--- src/rtl/risc_control_fsm.sv ---
// Multi-cycle control FSM for the 8-bit RISC core: fetch/decode/exec/mem/wb sequencing
// with a memory-ready timeout. Optional interrupt support is enabled by RISC_CTRL_IRQ_EN.
module risc_control_fsm #(
    parameter int MEM_TIMEOUT = 15
) (
    input  logic       clk,
    input  logic       rst,
    input  logic [3:0] opcode,
    input  logic       zero,
    input  logic       mem_ready,
`ifdef RISC_CTRL_IRQ_EN
    input  logic       irq,
    output logic       irq_ack,
`endif
    output logic       pc_we,
    output logic [1:0] pc_src,
    output logic       ir_ld,
    output logic       addr_sel,
    output logic       mem_rd,
    output logic       mem_wr,
    output logic       reg_we,
    output logic       wb_sel,
    output logic [1:0] alu_op,
    output logic       halted,
    output logic       fault,
    output logic       illegal
);

    typedef enum logic [2:0] {
        S_FETCH, S_DECODE, S_EXEC, S_MEM, S_WB, S_HALT, S_FAULT
`ifdef RISC_CTRL_IRQ_EN
        , S_IRQ
`endif
    } state_t;

    localparam logic [3:0] OP_NOP = 4'h0, OP_ADD = 4'h1, OP_SUB = 4'h2, OP_AND = 4'h3,
                           OP_OR = 4'h4, OP_LD = 4'h5, OP_ST = 4'h6, OP_BEQZ = 4'h7,
                           OP_JMP = 4'h8, OP_EI = 4'hE, OP_HLT = 4'hF;
    localparam logic [7:0] TIMEOUT = 8'(MEM_TIMEOUT);

    state_t     state_reg, state_next;
    logic [3:0] opcode_reg, opcode_next;
    logic [7:0] cnt_reg, cnt_next;
    logic       go_fetch;
`ifdef RISC_CTRL_IRQ_EN
    logic       ie_reg, ie_next;
`endif

    always_ff @(posedge clk) begin
        if (rst) begin
            state_reg  <= S_FETCH;
            opcode_reg <= OP_NOP;
            cnt_reg    <= 8'd0;
`ifdef RISC_CTRL_IRQ_EN
            ie_reg     <= 1'b0;
`endif
        end else begin
            state_reg  <= state_next;
            opcode_reg <= opcode_next;
            cnt_reg    <= cnt_next;
`ifdef RISC_CTRL_IRQ_EN
            ie_reg     <= ie_next;
`endif
        end
    end

    always_comb begin
        state_next  = state_reg;
        opcode_next = opcode_reg;
        cnt_next    = cnt_reg;
        go_fetch    = 1'b0;
        pc_we       = 1'b0;
        pc_src      = 2'd0;
        ir_ld       = 1'b0;
        addr_sel    = 1'b0;
        mem_rd      = 1'b0;
        mem_wr      = 1'b0;
        reg_we      = 1'b0;
        wb_sel      = 1'b0;
        alu_op      = 2'd0;
        halted      = 1'b0;
        fault       = 1'b0;
        illegal     = 1'b0;
`ifdef RISC_CTRL_IRQ_EN
        ie_next     = ie_reg;
        irq_ack     = 1'b0;
`endif
        case (state_reg)
            S_FETCH: begin
                mem_rd = 1'b1;
                if (mem_ready) begin
                    ir_ld      = 1'b1;
                    state_next = S_DECODE;
                end else if (cnt_reg == TIMEOUT) begin
                    state_next = S_FAULT;
                end else begin
                    cnt_next = cnt_reg + 8'd1;
                end
            end
            S_DECODE: begin
                opcode_next = opcode;
                pc_we       = 1'b1;
                state_next  = S_EXEC;
            end
            S_EXEC: begin
                case (opcode_reg)
                    OP_ADD, OP_SUB, OP_AND, OP_OR: begin
                        alu_op   = opcode_reg[1:0] - 2'd1;
                        reg_we   = 1'b1;
                        go_fetch = 1'b1;
                    end
                    OP_LD, OP_ST: state_next = S_MEM;
                    OP_BEQZ: begin
                        pc_we    = zero;
                        pc_src   = zero ? 2'd1 : 2'd0;
                        go_fetch = 1'b1;
                    end
                    OP_JMP: begin
                        pc_we    = 1'b1;
                        pc_src   = 2'd2;
                        go_fetch = 1'b1;
                    end
                    OP_HLT: state_next = S_HALT;
                    OP_NOP: go_fetch = 1'b1;
`ifdef RISC_CTRL_IRQ_EN
                    OP_EI: begin
                        ie_next  = 1'b1;
                        go_fetch = 1'b1;
                    end
`endif
                    default: begin
                        illegal  = 1'b1;
                        go_fetch = 1'b1;
                    end
                endcase
            end
            S_MEM: begin
                addr_sel = 1'b1;
                mem_rd   = (opcode_reg == OP_LD);
                mem_wr   = (opcode_reg == OP_ST);
                if (mem_ready) begin
                    if (opcode_reg == OP_LD)
                        state_next = S_WB;
                    else
                        go_fetch = 1'b1;
                end else if (cnt_reg == TIMEOUT) begin
                    state_next = S_FAULT;
                end else begin
                    cnt_next = cnt_reg + 8'd1;
                end
            end
            S_WB: begin
                reg_we   = 1'b1;
                wb_sel   = 1'b1;
                go_fetch = 1'b1;
            end
            S_HALT:  halted = 1'b1;
            S_FAULT: fault  = 1'b1;
`ifdef RISC_CTRL_IRQ_EN
            S_IRQ: begin
                pc_we      = 1'b1;
                pc_src     = 2'd3;
                irq_ack    = 1'b1;
                ie_next    = 1'b0;
                state_next = S_FETCH;
            end
`endif
            default: state_next = S_FETCH;
        endcase

        // Instruction boundary: an enabled pending interrupt diverts to IRQ.
        if (go_fetch) begin
            state_next = S_FETCH;
`ifdef RISC_CTRL_IRQ_EN
            if (irq && ie_reg)
                state_next = S_IRQ;
`endif
        end

        if (state_next != state_reg)
            cnt_next = 8'd0;
    end

endmodule

--- config.mk ---
export PLATFORM = asap7
export DESIGN_NAME = risc_control_fsm
export DESIGN_NICKNAME = d
export VERILOG_FILES = /design/src/rtl/risc_control_fsm.sv
export SDC_FILE = /design/constraint.sdc
export NUM_CORES = 1
export LEC_CHECK = 0
export BUFFER_PORTS_ARGS = -buffer_cell BUFx2_ASAP7_75t_R
export CORE_ASPECT_RATIO = 1.4
export CORE_UTILIZATION = 40
export CORNER = WC
export DETAILED_ROUTE_END_ITERATION = 10
export SYNTH_ARGS = -nofsm -noshare
export SYNTH_HDL_FRONTEND = slang
export SYNTH_SLANG_ARGS = --single-unit
--- constraint.sdc ---
# times in ps, capacitances in fF
create_clock -name clk -period 660 [get_ports clk]
set_clock_uncertainty 15 [all_clocks]
set_input_delay 99 -clock clk [delete_from_list [all_inputs] [get_ports clk]]
set_output_delay 99 -clock clk [all_outputs]
set_load 10 [all_outputs]
# == Yosys cells after proc, flatten, opt, wreduce, memory -nomap -nowiden ==
# Index checks and enable logic that the tools add are counted.
# word_totals
reg_bits,15
inputBits,8
out_inout_bits,14
elab_cells,64
# op_classes
n_addsub,2
eq_ne,17
muxes,30
bitwise_logic,2
n_reduce_logical,10
# op_table
operator,n
4-bit by 3-bit == test with 1-bit output (second input constant),4
3-bit 2-to-1 mux,5
3-bit one-hot mux with 5 select lines,1
1-bit 2-to-1 mux,14
10-bit OR reduction,1
3-bit == test (second input constant),3
8-bit by 1-bit adder with 8-bit output (second input constant),1
4-bit by 2-bit == test with 1-bit output (second input constant),2
4-bit == test (second input constant),2
8-bit by 4-bit == test with 1-bit output (second input constant),1
1-bit one-hot mux with 2 select lines,4
3-bit by 2-bit == test with 1-bit output (second input constant),2
2-bit 2-to-1 mux,3
3-bit one-hot mux with 2 select lines,1
2-bit OR reduction,3
3-bit OR reduction,2
4-bit by 1-bit == test with 1-bit output (second input constant),1
4-bit zero test,1
2-bit one-hot mux with 2 select lines,1
4-bit OR reduction,1
3-bit by 1-bit == test with 1-bit output (second input constant),1
3-bit zero test,1
3-bit != test,1
1-bit one-hot mux with 3 select lines,1
other kinds (3),4

# == Longest topological paths before layout ==
# Gate-level depths: netlist of run 1.
# logic_depth
ltp_word,7
depth_mapped,9
ltp_nobuf,6

# == Worst setup path after synthesis of run 1 ==
# No wires, ideal clock.
# synth_path
path_type,reg-to-output
start,register state_reg[2]
end,output pc_we
t_arrival_ps,436.7
required_ps,546.0
setup_slack_ps,109.3
path_stages_with_launch,5
path_buffers,1
cell_sequence,DFFHQNx1 BUFx2 AND3x1 AND4x1 OR3x1
# synth_between
elab_chain_cells,2
elab_cells_between_ends,3
classes_between,2 x eq/ne; 1 x mux
# synth_lines
element,line,text
from (decl),41,"state_t state_reg, state_next;"
from (signal assigned),58,state_reg <= state_next;
3-bit by 2-bit == test with 1-bit output / 3-bit by 1-bit == test with 1-bit output (equally long branches),88,case (state_reg)
1-bit one-hot mux with 2 select lines *,88,
to (decl),15,"output logic pc_we,"
# Mark *: on every way between the ends. The rest lies on a longest branch, timed or not.

# == Worst setup path in the final report of run 1 ==
# layout_path
start,register state_reg[1]
end,output pc_we
# The elaborated chain is that of the path after synthesis.

==> run_results.csv, run 1 <==
group,metric,value,unit
run_status,status,"completed",
floorplanning,design.core.area,41.2,um^2
clock_tree,clk_pin_slew_worst_paths,46,ps
grt,grt_overflow,0,
setup_path,required,546,ps
grt,grt_pass1_vias,1288,
sta,finalCritPeriodShare,0.879,
pwr,vdd_ir_drop_max,1500,uV
cells_and_area,stdcell_count,214,
clock_tree,clock_sinks,15,
drt,vias,1323,
clock_tree,cts_buffers,3,
setup_path,startpoint,"state_reg[1]",
synth,synth_seq_cells,15,
cells_and_area,num_antenna_cells,0,
sta,relSlewSlack,0.585,
drt,wirelength,332,um
drt,drtPass1Iterations,2,
clock_tree,clkLatencyLatePin,64,ps
clock_tree,cts_setup_buffers,0,
drt,wl_per_cell,1.55,um
cells_and_area,drive_gt1_frac,0.449,
pwr,p_leak,241,nW
setup_path,path_max_fanout,10,
drt,viasPerCell,6.18,
setup_path,r2r_slack,102,ps
sta,finalHoldViolCount,0,
place,dp_hpwl,261,um
pwr,powerDensity,4770,mW/mm^2
grt,grt.total_usage,0.0571,
min_path,min_from,"rst",
sta,rsz0062_at_grt,"false",
clock_tree,ctsHtreeMaxLevel,1,
run,maxCapViolations,0,
grt,grt_pass1_wl,532,um
synth,yosysUniqueCellTypes,31,
cells_and_area,nets,167,
setup_path,cp_cell_sequence,"BUFx2, INVx3, AND3x1, AND4x1, OR3x1, BUFx2",
clock_tree,cts_tree,"done",
drt,drt-m2-wl,110,um
cells_and_area,area_delta_synth_final,14.1,%
cells_and_area,layout_commonest_cell,"BUFx2",
floorplanning,initial_utilization,0.409,
floorplanning,die-area,72.5,um^2
sta,worst_hold_slack,29.7,ps
clock_tree,ctsHoldBuffers,0,
sta,setup_violations,0,
min_path,hold_class,"input pin to flip-flop",
place,port_buffers,21,
synth,ys_warn_count,1,
cells_and_area,fillCellCount,212,
synth,syn_area,16.9,um^2
drt,drc_errors,0,
setup_path,crit_arrival,466,ps
setup_path,crit_path_end_kind,"output pin",
grt,grt_max_degree,14,
setup_path,cp-start-kind,"flip-flop",
floorplanning,die_height,9.69,um
pwr,design_power_total,0.0919,mW
setup_path,cpMostUsedCell,"BUFx2",
clock_tree,cts-resized-gates,0,
clock_tree,cts_buffer_depth,2,
clock_tree,cts_root_buffer,"BUFx2",
sta,worst_slack,80.2,ps
synth,synthCells,144,
place,gp_congestion,0.526,
floorplanning,top_level_ports,22,
place,dp_cells,210,
setup_path,critical_path_class,"flip-flop to output pin",
setup_path,r2r_start,"state_reg[0]",
synth,avgSynthCellArea,0.117,um^2
cells_and_area,largest_reg_flops,8,
setup_path,ff2ff_path_depth,6,
cells_and_area,fin_util,0.467,
setup_path,cp-endpoint,"pc_we",
place,placed_cell_area,18.8,um^2
floorplanning,dieWidth,7.49,um
cells_and_area,fin_area,19.3,um^2
drt,wl_m3,177,um
sta,tightest_slew,133,ps
drt,drt-initial-drc-count,15,
floorplanning,placementRows,28,
synth,synth-seq-area-share,0.259,
synth,synth_nets,152,
setup_path,reg2reg_to,"cnt_reg[6]",
place,dp_slack,110,ps
sta,min_period,580,ps
cells_and_area,final_cell_mix,"26 x BUFx2, 15 x DFFHQNx1, 14 x AND3x1, 13 x INVx1, 11 x OA211x2",
sta,finalMaxSlewViolations,0,
sta,fmax,1.72,GHz
setup_path,max_stage_delay,94,ps
drt,wl_m4,29,um
sta,tns,0,ps
setup_path,slowest_stage,"DFFHQNx1",
drt,detail-route-antenna-nets,0,
[where the power goes]
group / internal [mW] / switching (mW) / total (mW)
Clock: 0.00861 / 0.00709 / 0.0157
Combinational: 0.0200 / 0.0261 / 0.0462
Sequential: 0.0253 / 0.00467 / 0.0300
Total: 0.0538 / 0.0378 / 0.0919
[cells in the mapped netlist]
cell / count / area share
AND3x1: 14 / 0.073
XNOR2x1: 1 / 0.010
XNOR2x2: 2 / 0.019
XOR2x2: 4 / 0.038
OR2x2: 5 / 0.026
AO21x1: 6 / 0.031
OR3x1: 8 / 0.041
OA21x2: 7 / 0.042
AO32x1: 1 / 0.0069
OR4x2: 1 / 0.0069
NAND2x1: 7 / 0.036
BUFx6f: 5 / 0.043
NAND3x1: 1 / 0.0095
BUFx4f: 1 / 0.0069
AND2x2: 9 / 0.047
AND3x2: 1 / 0.0060
DFFHQNx1: 15 / 0.26
NOR2x1: 7 / 0.036
AND4x1: 5 / 0.030
OAI21x1: 2 / 0.014
AOI21x1: 2 / 0.014
BUFx2: 7 / 0.030
AND5x1: 1 / 0.0069
AND4x2: 1 / 0.0069
OR3x2: 1 / 0.0060
INVx3: 1 / 0.0043
INVx1: 13 / 0.034
OR4x1: 2 / 0.012
OA211x2: 11 / 0.076
AO211x2: 1 / 0.014
OR5x1: 2 / 0.014
[kinds of logic after synthesis]
family	Yosys count	synth area share
simple gates	65	0.358
xor+xnor	7	0.0674
buf+inv	27	0.118
flops	15	0.259
compound gates	30	0.198
[layout make-up]
class | instances | area [um^2] | share of cell area
Sequential cell | 15 | 4.37 | 0.227
Multi-Input combinational cell | 102 | 10.5 | 0.546
Inverter | 14 | 0.642 | 0.0333
Clock buffer | 4 | 0.423 | 0.0220
Tap cell | 56 | 1.63 | 0.0848
Timing Repair Buffer | 23 | 1.68 | 0.0871
[worst min-delay path by stage]
stage | depth (start not counted) | slack (ps) | end
6_report | 2 | 30 | state_reg[1]
5_1_grt | 2 | 30 | state_reg[1]
4_1_cts | 2 | 29 | state_reg[1]
3_5_place_dp | 2 | 90 | cnt_reg[5]
3_3_place_gp | 2 | 90 | cnt_reg[5]
2_1_floorplan | 1 | 75 | state_reg[1]
[layer usage]
layer  track usage  vias up  share of wire
M7               0        -              0
M6               0        0              0
M5          0.0315        0          0.045
M4          0.0167       10          0.087
M3           0.130       74           0.53
M2          0.0971      712           0.33
M1               -      527              -
[worst max-delay path: cells and delay by family, from the launching register on]
family / cells / cell delay, ps
and+or+nand+nor: 3 / 162
buffers and inverters: 3 / 143
DFF: 1 / 94
No activity file was read; power rests on OpenSTA's default activity.
==> run 2: changes to the inputs <==
--- a/config.mk
+++ b/config.mk
@@ -7,9 +7,11 @@
 export LEC_CHECK = 0
 export BUFFER_PORTS_ARGS = -buffer_cell BUFx2_ASAP7_75t_R
 export CORE_ASPECT_RATIO = 1.4
-export CORE_UTILIZATION = 40
+export CORE_UTILIZATION = 47
 export CORNER = WC
 export DETAILED_ROUTE_END_ITERATION = 10
+export PLACE_DENSITY = 0.7
+export SKIP_LAST_GASP = 1
 export SYNTH_ARGS = -nofsm -noshare
 export SYNTH_HDL_FRONTEND = slang
 export SYNTH_SLANG_ARGS = --single-unit
==> run_results.csv, run 2 (synthesis gave the netlist of run 1 again) <==
group,metric,value,unit
pwr,powerDensity,4630,mW/mm^2
cells_and_area,multiInputGateArea,10.5,um^2
cells_and_area,stdcell_count,208,
clock_tree,cts-resized-gates,0,
setup_path,required,546,ps
drt,detail-route-antenna-nets,0,
clock_tree,cts_buffer_depth,2,
min_path,hold_class,"input pin to flip-flop",
cells_and_area,drive_gt1_frac,0.449,
drt,wirelength,323,um
place,dp_hpwl,253,um
sta,rsz0062_at_grt,"false",
place,port_buffers,21,
drt,wl_m3,175,um
grt,grt_overflow,0,
floorplanning,die_height,9.09,um
drt,wl_per_cell,1.55,um
drt,vias,1285,
drt,viasPerCell,6.18,
grt,grt.total_usage,0.0674,
min_path,min_to,"state_reg[1]",
pwr,clkPwrFrac,0.133,
sta,tightest_slew,126,ps
grt,grt_max_degree,14,
cells_and_area,layout_commonest_cell,"BUFx2",
clock_tree,ctsHoldBuffers,0,
clock_tree,clkLatencyLatePin,64,ps
cells_and_area,area_delta_synth_final,12.3,%
setup_path,crit_buf_inv,3,
drt,drc_errors,0,
clock_tree,clk_pin_slew_worst_paths,44,ps
setup_path,reg2reg_to,"cnt_reg[6]",
min_path,min_from,"rst",
clock_tree,ctsHtreeMaxLevel,1,
sta,min_period,599,ps
pwr,power_frac_seq,0.345,
setup_path,crit_path_end_kind,"output pin",
floorplanning,die-area,64.2,um^2
cells_and_area,nets,167,
sta,finalHoldViolCount,0,
cells_and_area,regArea,4.37,um^2
cells_and_area,num_antenna_cells,0,
sta,tns,0,ps
floorplanning,placementRows,25,
min_path,hold_depth,2,
sta,finalMaxSlewViolations,0,
cells_and_area,final_cell_mix,"27 x BUFx2, 15 x DFFHQNx1, 14 x AND3x1, 13 x INVx1, 11 x OA211x2",
place,gp_congestion,0.516,
setup_path,path_max_fanout,8,
setup_path,r2r_slack,103,ps
floorplanning,dieWidth,7.07,um
setup_path,cpMostUsedCell,"BUFx2",
floorplanning,top_level_ports,22,
drt,wl_m4,15,um
pwr,p_leak,237,nW
cells_and_area,fillCellCount,195,
pwr,p_int,0.0500,mW
setup_path,ff2ff_path_depth,6,
clock_tree,clock_sinks,15,
drt,drt-initial-drc-count,45,
sta,setup_violations,0,
drt,drtPass1Iterations,2,
setup_path,cp-start-kind,"flip-flop",
pwr,netSwitchingPower,0.0375,mW
setup_path,critical_path_class,"flip-flop to output pin",
setup_path,max_stage_delay,116,ps
setup_path,r2r_start,"state_reg[0]",
sta,relSlewSlack,0.605,
sta,fmax,1.67,GHz
cells_and_area,largest_reg_flops,8,
clock_tree,cts_root_buffer,"BUFx2",
run_status,status,"completed",
pwr,switching_share,0.427,
place,dp_cells,204,
drt,drt-m2-wl,114,um
clock_tree,cts_setup_buffers,0,
clock_tree,cts_tree,"done",
clock_tree,cts_buffers,3,
setup_path,cp_cell_sequence,"BUFx2, INVx3, AND3x1, AND4x1, OR3x1, BUFx2",
run,maxCapViolations,0,
sta,finalCritPeriodShare,0.907,
grt,grt_pass1_vias,1320,
grt,grt_pass1_wl,557,um
floorplanning,initial_utilization,0.498,
setup_path,crit_arrival,485,ps
pwr,combPwrFrac,0.522,
floorplanning,design.core.area,33.9,um^2
setup_path,slowest_stage,"DFFHQNx1",
setup_path,cpLargestDelayFamily,"simple AND/OR/NAND/NOR gates",
pwr,vdd_ir_drop_max,1450,uV
[run 2: cell count changes in the layout (fill, tap and decap cells not counted)]
cell | previous run | this run
BUFx10 | 1 | 0
BUFx2 | 26 | 27
[run 2: worst max-delay path by stage]
| stage | start | endpoint | cells past startpoint | slack, ps |
|---|---|---|---|---|
| global placement | state_reg[0] | cnt_reg[6] | 6 | 119 |
| CTS | state_reg[1] | pc_we | 6 | 63 |
| detailed placement | state_reg[0] | cnt_reg[6] | 6 | 110 |
| floorplan | state_reg[2] | pc_we | 4 | 109 |
| finish | state_reg[1] | pc_we | 6 | 61 |
| global route | state_reg[1] | pc_we | 6 | 50 |
[run 2: layout make-up]
type,instances,area share
well taps,50,0.0769
inverters,14,0.0338
repair buffers,23,0.0885
multi-input cells,102,0.555
clock buffers,4,0.0154
flip-flops and latches,15,0.231
[run 2: per-layer routing]
metal	track usage	vias up	part of all wire
M1	-	526	-
M2	0.124	687	0.35
M3	0.152	57	0.54
M4	0.0130	15	0.046
M5	0.0356	0	0.059
M6	0	0	0
M7	0	-	0
[run 2: per-stage QoR]
step | utilization | hold slack [ps] | total power, mW | instance area (um^2) | setup slack, ps
finish | 0.559 | 31.1 | 0.0877 | 19.0 | 61.1
global route | 0.559 | 30.3 | 0.0902 | 19.0 | 50.4
CTS | 0.559 | 30.7 | 0.0876 | 19.0 | 63.5
detailed placement | 0.551 | 92.6 | 0.0768 | 18.7 | 110
global placement | 0.551 | 89.0 | 0.0765 | 18.7 | 119
floorplan | - | 75.3 | 0.0750 | 16.9 | 109
[run 2: power groups by stage]
stage | Clock [mW] | Sequential [mW] | Combinational, mW
6_report | 0.0116 | 0.0303 | 0.0458
5_1_grt | 0.0121 | 0.0306 | 0.0475
4_1_cts | 0.0116 | 0.0302 | 0.0458
3_5_place_dp | 0 | 0.0311 | 0.0457
3_3_place_gp | 0 | 0.0310 | 0.0455
2_1_floorplan | 0 | 0.0286 | 0.0464
==> run 3: changes to the inputs <==
--- a/config.mk
+++ b/config.mk
@@ -5,10 +5,11 @@
 export SDC_FILE = /design/constraint.sdc
 export NUM_CORES = 1
 export LEC_CHECK = 0
-export BUFFER_PORTS_ARGS = -buffer_cell BUFx2_ASAP7_75t_R
+export BUFFER_PORTS_ARGS = -buffer_cell BUFx3_ASAP7_75t_R
 export CORE_ASPECT_RATIO = 1.4
 export CORE_UTILIZATION = 47
 export CORNER = WC
+export CTS_CLUSTER_SIZE = 28
 export DETAILED_ROUTE_END_ITERATION = 10
 export PLACE_DENSITY = 0.7
 export SKIP_LAST_GASP = 1
==> run_results.csv, run 3 (synthesis gave the netlist of run 1 again) <==
group,metric,value,unit
pwr,p_leak,254,nW
place,port_buffers,21,
clock_tree,clock_sinks,15,
sta,tightest_slew,125,ps
grt,grt.busiest_layer,"M3",
clock_tree,ctsHoldBuffers,0,
sta,setup_violations,0,
drt,wirelength,325,um
clock_tree,cts_tree,"done",
clock_tree,cts-resized-gates,0,
sta,tns,0,ps
grt,grtUsagem4,0.0130,
clock_tree,cts_root_buffer,"BUFx2",
sta,relSlewSlack,0.611,
drt,drc_errors,0,
setup_path,max_stage_delay,116,ps
setup_path,crit_path_end_kind,"output pin",
sta,worst_slack,66.6,ps
sta,finalMaxSlewViolations,0,
floorplanning,design.core.area,33.9,um^2
floorplanning,dieWidth,7.07,um
grt,grt_max_degree,14,
cells_and_area,num_antenna_cells,0,
grt,grt_pass1_vias,1301,
grt,grt_overflow,0,
grt,grt.total_usage,0.0663,
grt,use_m2,0.126,
clock_tree,cts_buffer_depth,2,
cells_and_area,final_cell_mix,"21 x BUFx3, 15 x DFFHQNx1, 14 x AND3x1, 13 x INVx1, 11 x OA211x2",
clock_tree,clkLatencyLatePin,64,ps
min_path,hold_class,"input pin to flip-flop",
place,dp_hpwl,252,um
floorplanning,die-area,64.2,um^2
clock_tree,ctsHtreeMaxLevel,1,
place,gp_congestion,0.511,
sta,rsz0062_at_grt,"false",
floorplanning,placementRows,25,
cells_and_area,nets,167,
floorplanning,top_level_ports,22,
setup_path,crit_arrival,479,ps
floorplanning,initial_utilization,0.498,
cells_and_area,drive_gt1_frac,0.449,
setup_path,required,546,ps
cells_and_area,largest_reg_flops,8,
grt,grt_pass1_wl,548,um
floorplanning,die_height,9.09,um
pwr,powerDensity,4610,mW/mm^2
sta,fmax,1.69,GHz
place,dp_slack,107,ps
setup_path,cp-start-kind,"flip-flop",
cells_and_area,layout_commonest_cell,"BUFx3",
clock_tree,clk_pin_slew_worst_paths,43,ps
drt,vias,1313,
drt,viasPerCell,6.31,
drt,drt-initial-drc-count,1,
pwr,vdd_ir_drop_max,1280,uV
clock_tree,cts_setup_buffers,0,
sta,finalCritPeriodShare,0.899,
sta,min_period,593,ps
setup_path,cp_cell_sequence,"BUFx2, INVx3, AND3x1, AND4x1, OR3x1, BUFx3",
drt,detail-route-antenna-nets,0,
grt,grt_use_m3,0.148,
setup_path,path_max_fanout,8,
drt,drtPass1Iterations,2,
run_status,status,"completed",
cells_and_area,area_delta_synth_final,14.1,%
clock_tree,cts_buffers,3,
setup_path,critical_path_class,"flip-flop to output pin",
run,maxCapViolations,0,
setup_path,slowest_stage,"DFFHQNx1",
sta,finalHoldViolCount,0,
drt,wl_per_cell,1.56,um
[run 3: cell types whose count changed in the layout (fill, tap and decap cells not counted)]
cell   before  now
BUFx2      27    6
BUFx3       0   21
[run 3: routing by layer]
metal  part of all wire  vias to the layer above  wire length [um]
M1                    -                      528                 -
M2                 0.36                      710               117
M3                 0.52                       60               170
M4                0.062                       15                20
M5                0.052                        0                17
M6                    0                        0                 0
M7                    0                        -                 0
[run 3: path summary, 6_finish.rpt]
| path | cells past startpoint | start | slack (ps) | endpoint |
|---|---|---|---|---|
| setup / recovery | 6 | state_reg[1] | 67 | pc_we |
| hold / removal | 2 | rst | 27 | state_reg[1] |
| setup reg to reg | 6 | state_reg[0] | 102 | cnt_reg[6] |
| hold reg to reg | 2 | cnt_reg[5] | 91 | cnt_reg[5] |
[run 3: final cells by class]
type | instances | area (um^2)
Sequential cell | 15 | 4.37
Fill cell | 206 | 14.6
Clock buffer | 4 | 0.292
Inverter | 14 | 0.642
Timing Repair Buffer | 23 | 1.98
Multi-Input combinational cell | 102 | 10.5
Tap cell | 50 | 1.46
[run 3: per-stage QoR]
stage	instance area [um^2]	std cells	utilization	hold slack, ps	power (mW)
5_1_grt	19.3	208	0.568	23.1	0.0917
2_1_floorplan	16.9	144	-	75.3	0.0750
6_report	19.3	208	0.568	26.8	0.0889
4_1_cts	19.3	208	0.568	25.6	0.0890
3_5_place_dp	19.0	204	0.560	92.2	0.0780
3_3_place_gp	19.0	204	0.560	88.8	0.0777
[run 3: critical path: cells and delay by family (launching register included)]
family / cells / cell delay [ps]
AND/OR/NAND/NOR: 3 / 166
buffers and inverters: 3 / 130
flip-flops: 1 / 116
[run 3: power breakdown]
group | switching [mW] | internal [mW]
sequential | 0.00485 | 0.0253
clock | 0.00677 | 0.00479
combinational | 0.0258 | 0.0211
